[config.mk]
export PLATFORM = ihp-sg13g2
export DESIGN_NAME = mix_stream_engine
export DESIGN_NICKNAME = d
export VERILOG_FILES = /design/src/rtl/mix_pkg.sv /design/src/rtl/mix_lane_step.sv /design/src/rtl/mix_stream_engine.sv
export SDC_FILE = /design/constraint.sdc
export NUM_CORES = 2
export LEC_CHECK = 0
export BUFFER_PORTS_ARGS = -buffer_cell sg13g2_buf_2
export CAP_MARGIN = 10
export CORE_MARGIN = 18
export CORE_UTILIZATION = 30
export DETAILED_ROUTE_END_ITERATION = 10
export PLACE_DENSITY = 0.52
export SLEW_MARGIN = 10
export SYNTH_ARGS = -nofsm -noshare
export SYNTH_HDL_FRONTEND = slang
export SYNTH_SLANG_ARGS = --single-unit
[constraint.sdc]
create_clock -name clk -period 3.1 [get_ports clk]
set_input_delay 0.62 -clock clk [delete_from_list [all_inputs] [get_ports clk]]
set_output_delay 0.62 -clock clk [all_outputs]
set_load 0.02 [all_outputs]
[src/rtl/mix_pkg.sv]
// Shared types and constants for the serial lane-mixing engine.
// The MIX_XORSHIFT_EN build option uses XSHIFT as its shift distance.
package mix_pkg;

    localparam int NLANES = 8;
    localparam int XSHIFT = 16;

    typedef enum logic [1:0] {
        LOAD,
        RUN,
        FINAL,
        DRAIN
    } state_t;

    localparam int unsigned MUL [NLANES] = '{2, 3, 5, 7, 11, 13, 17, 19};
    localparam int unsigned ADD [NLANES] = '{3, 5, 7, 11, 13, 17, 19, 23};

endpackage

[src/rtl/mix_lane_step.sv]
// Combinational lane-step function for one RUN cycle.
// With MIX_XORSHIFT_EN defined, the lane three ahead is shifted and XORed in.
module mix_lane_step
    import mix_pkg::*;
#(
    parameter int W = 32
) (
    input  logic [W-1:0] cur,
    input  logic [W-1:0] prev1,
    input  logic [W-1:0] prev2,
`ifdef MIX_XORSHIFT_EN
    input  logic [W-1:0] ahead3,
`endif
    output logic [W-1:0] result
);

`ifdef MIX_XORSHIFT_EN
    assign result = (cur + prev1 - prev2) ^ (ahead3 << XSHIFT);
`else
    assign result = cur + prev1 - prev2;
`endif

endmodule

[src/rtl/mix_stream_engine.sv]
// Serial 8-lane mixer: load seed, ROUNDS lane-chained mix passes, final mul-add, drain.
// Build option MIX_XORSHIFT_EN selects the xorshift variant of the RUN step.
module mix_stream_engine
    import mix_pkg::*;
#(
    parameter int W      = 32,
    parameter int ROUNDS = 4
) (
    input  logic         clk,
    input  logic         rst_n,
    input  logic         in_valid,
    output logic         in_ready,
    input  logic [W-1:0] in_data,
    output logic         out_valid,
    input  logic         out_ready,
    output logic [W-1:0] out_data,
    output logic         out_last,
    output logic         busy
);

    // Wide enough to count up to ROUNDS-1 even when ROUNDS is 0 or 1.
    localparam int RW = $clog2(ROUNDS + 2);

    state_t         state;
    logic [2:0]     idx;
    logic [RW-1:0]  rnd;
    logic [W-1:0]   lane [NLANES];
    logic [W-1:0]   fin  [NLANES];
    logic [W-1:0]   step_val;

    // Lane indices wrap mod 8 through natural 3-bit arithmetic.
    mix_lane_step #(.W(W)) u_step (
        .cur    (lane[idx]),
        .prev1  (lane[idx - 3'd1]),
        .prev2  (lane[idx - 3'd2]),
`ifdef MIX_XORSHIFT_EN
        .ahead3 (lane[idx + 3'd3]),
`endif
        .result (step_val)
    );

    always_comb begin
        for (int i = 0; i < NLANES; i++) begin
            fin[i] = lane[i] * W'(MUL[i]) + W'(ADD[i]);
        end
    end

    always_ff @(posedge clk or negedge rst_n) begin
        if (!rst_n) begin
            state     <= LOAD;
            idx       <= '0;
            rnd       <= '0;
            in_ready  <= 1'b1;
            out_valid <= 1'b0;
            out_last  <= 1'b0;
            busy      <= 1'b0;
            out_data  <= '0;
            for (int i = 0; i < NLANES; i++) begin
                lane[i] <= '0;
            end
        end else begin
            case (state)
                LOAD: begin
                    if (in_valid && in_ready) begin
                        lane[idx] <= in_data;
                        idx       <= idx + 3'd1;
                        if (idx == 3'd7) begin
                            in_ready <= 1'b0;
                            busy     <= 1'b1;
                            state    <= (ROUNDS == 0) ? FINAL : RUN;
                        end
                    end
                end

                RUN: begin
                    lane[idx] <= step_val;
                    idx       <= idx + 3'd1;
                    if (idx == 3'd7) begin
                        if (int'(rnd) == ROUNDS - 1) begin
                            rnd   <= '0;
                            state <= FINAL;
                        end else begin
                            rnd <= rnd + 1'b1;
                        end
                    end
                end

                FINAL: begin
                    for (int i = 0; i < NLANES; i++) begin
                        lane[i] <= fin[i];
                    end
                    // Present lane 0 straight away so DRAIN starts with valid data.
                    out_data  <= fin[0];
                    out_valid <= 1'b1;
                    out_last  <= 1'b0;
                    busy      <= 1'b0;
                    idx       <= '0;
                    state     <= DRAIN;
                end

                DRAIN: begin
                    if (out_ready) begin
                        if (idx == 3'd7) begin
                            out_valid <= 1'b0;
                            out_last  <= 1'b0;
                            out_data  <= '0;
                            in_ready  <= 1'b1;
                            idx       <= '0;
                            rnd       <= '0;
                            state     <= LOAD;
                            for (int i = 0; i < NLANES; i++) begin
                                lane[i] <= '0;
                            end
                        end else begin
                            idx      <= idx + 3'd1;
                            out_data <= lane[idx + 3'd1];
                            out_last <= (idx == 3'd6);
                        end
                    end
                end

                default: state <= LOAD;
            endcase
        end
    end

endmodule

==> impl_metrics.py <==
metrics = {
    "outcome": {
        "status": "finished with violations",
        "failed_checks": "setup timing",
    },
    "timing": {
        "grt_setup_unrepaired": "yes",
        "setup_slack_ns": -0.7525,
        "setup_violations": 135,
        "finClkSkew_ns": 0.01330,
        "maxSlewHeadroom_pct": 66.16,
        "tightestPinTransition_ns": 0.8485,
        "fmax_ghz": 0.2596,
        "layout_worst_path_cycle_share_pct": 124.3,
        "drv_fanout": 0,
        "fin_crit_ns": 3.852,
        "hold_viol": 0,
        "final_max_slew_viol_count": 0,
    },
    "clock_network": {
        "ctsLongestPathBuffers": 3,
        "cts-root-buf": "buf_16",
        "clk-insertion-delay-late_ns": 0.31,
        "path_clk_slew_ns": 0.03,
        "cts_hold_buf": 0,
        "numClockSinks": 300,
        "cts_tree": "built",
        "htree_num_levels": 3,
        "numCtsBuffers": 47,
    },
    "global_routing": {
        "track_usage_pct": 10.77,
        "grt_max_degree": 9,
        "grt_pass1_vias": 54171,
        "gr-total-overflow": 0,
        "antenna_found_initial": 2,
        "grt_pass1_wl_mm": 417.5,
    },
    "routing": {
        "drt_iter0_markers": 4533,
        "ant_nets": 0,
        "vias_per_cell": 6.756,
        "wl_per_cell_um": 33.83,
        "wl_mm": 290.9,
        "route.detailed.drc": 0,
        "first_pass_iters": 5,
        "num_vias": 58087,
    },
    "synthesis": {
        "yosys.area_share.xor_xnor_pct": 11.26,
        "netlist_area_mm2": 0.08765,
        "yosys.area_share.simple_pct": 22.60,
        "synth_warnings": 1,
        "muxShareOfSynthArea_pct": 10.23,
        "synth_comb_area_leader": "compound AO/OA/AOI/OAI gates",
        "ys_seq_area_share_pct": 16.77,
        "synth_flop_cell": "dfrbpq_1",
        "synth-compound-area-share_pct": 27.09,
        "synth_cell_types": 40,
        "syn-num-nets": 7424,
        "ys_ff_latch": 300,
        "syn_avg_cell_area_um2": 11.86,
        "synth_cells": 7388,
    },
    "layout": {
        "fillerInstances": 19427,
        "utilization_pct": 34.85,
        "layout_common_cells": "buf_1, o21ai_1, nand2_1",
        "multi_input_area_mm2": 0.06297,
        "final_common_cell": "buf_1",
        "fin_nets": 8633,
        "seqCellArea_mm2": 0.01475,
        "diodes": 0,
        "drive_above_1_share_pct": 7.944,
        "area_growth_pct": 15.24,
    },
    "run": {
        "max_cap_violations": 0,
    },
    "critical_path": {
        "rr_endpoint": "lane[254]$_DFFE_PN0P_",
        "reg2regPathDepth": 28,
        "cp_num_buf_inv": 11,
        "required_ns": 3.27,
        "cp-end-kind": "register",
        "regToRegSetupSlack_ns": -0.75,
        "crit_family": "buffers and inverters",
        "timing_worst_setup_path_type": "reg -> reg",
        "arrival_ns": 4.02,
        "startpoint": "idx[0]$_DFFE_PN0P_",
        "critPathSlowestCell": "dfrbpq_2",
        "startpoint_type": "register",
        "r2r_start": "idx[0]$_DFFE_PN0P_",
        "cpPeakStageDelay_ns": 0.24,
        "path_max_fanout": 8,
    },
    "min_path": {
        "holdPathEnd": "rnd[2]$_DFFE_PN0P_",
        "hold_class": "reg -> reg",
        "min_from": "rnd[2]$_DFFE_PN0P_",
        "whs_path_depth": 2,
    },
    "floorplanning": {
        "start_util_pct": 30.24,
        "core_area_mm2": 0.2899,
        "die_y_um": 576.5,
        "die_x_um": 576.5,
        "dieArea_mm2": 0.3324,
        "io-pin-count": 72,
        "taps": 0,
        "rows": 142,
    },
    "place": {
        "hpwl_mm": 242.7,
        "portBuffers": 71,
        "gp_congestion": 0.5686,
    },
}
[layer usage]
metal	wire, um	global-route usage (%)	share of wire (%)	vias to the layer above
Metal1	-	-	-	28262
Metal2	133900	24.70	46	27197
Metal3	135500	18.12	47	2568
Metal4	20950	0.8894	7.2	60
Metal5	515	0.01606	0.18	-
[synthesized netlist by cell type, drive strengths merged, types with 30 or more instances]
cell type / n / area share, %
a22oi: 338 / 4.2
nand4: 51 / 0.63
and3: 31 / 0.45
or2: 87 / 0.90
nor2b: 171 / 1.8
a21o: 175 / 2.5
nand3b: 47 / 0.68
nand2b: 218 / 2.3
a221oi: 218 / 3.6
nand3: 156 / 1.6
nand2: 672 / 5.6
nor4: 30 / 0.40
o21ai: 955 / 9.9
or3: 34 / 0.49
a21oi: 663 / 6.9
nor2: 551 / 4.6
mux4: 132 / 5.7
nor3: 142 / 1.5
xor2: 192 / 3.2
and2: 151 / 1.6
mux2: 217 / 4.5
buf: 1118 / 11
inv: 239 / 1.5
dfrbpq: 300 / 17
xnor2: 488 / 8.1
[metrics by stage]
step	hold WS [ns]	worst slack, ns	instances	TNS [ns]	instance area, um^2
global placement	0.2574	-0.8870	8399	-45.92	95500
finish	0.2721	-0.7525	8598	-35.77	101000
detailed placement	0.2586	-0.9316	8400	-48.91	95510
CTS	0.2659	-0.7110	8492	-38.92	98310
global route	0.2896	-0.9344	8598	-64.06	101000
floorplan	0.2465	-0.05174	7388	-0.2132	87760
[flip-flops by register name, indices dropped and copies added, names as in the netlist]
signal / cells
out_last: 1
out_valid: 1
idx: 3
busy: 1
lane: 256
in_ready: 1
out_data: 32
rnd: 3
state: 2
[kinds of logic (layout without fill, tap and decap cells)]
| logic type | Yosys count | in the layout |
|---|---|---|
| compound gates | 2349 | 2349 |
| xor+xnor | 680 | 680 |
| buf+inv | 1357 | 2567 |
| flops | 300 | 300 |
| mux | 349 | 349 |
| simple gates | 2353 | 2353 |
[layout make-up]
class	count	share of cell area (%)
Timing Repair Buffer	2278	19.54
Clock inverter	1	0.01078
Sequential cell	300	14.61
Inverter	239	1.295
Clock buffer	49	2.201
Multi-Input combinational cell	5731	62.34
[how the worst max path moves through the flow]
stage          depth (start not counted)  slack (ns)                    end
2_1_floorplan                         26       -0.05  lane[223]$_DFFE_PN0P_
4_1_cts                               25       -0.71  lane[254]$_DFFE_PN0P_
3_5_place_dp                          25       -0.93  lane[254]$_DFFE_PN0P_
3_3_place_gp                          26       -0.89   lane[30]$_DFFE_PN0P_
5_1_grt                               26       -0.93  lane[254]$_DFFE_PN0P_
6_report                              28       -0.75  lane[254]$_DFFE_PN0P_
[worst min-delay path: stages (launching register included)]
cell      delay [ns]
dfrbpq_1        0.17
inv_1           0.03
a21oi_1         0.03
[timing repair]
| action | in CTS | in global routing |
|---|---|---|
| endpoints found under the setup margin | 157 | 197 |
| resized for setup | 74 | 347 |
| setup buffers | 43 | 133 |
| pin swaps | 36 | 258 |
Power is not shown: default switching activity piles up to over one toggle a cycle in this logic, so the estimate is an artifact.
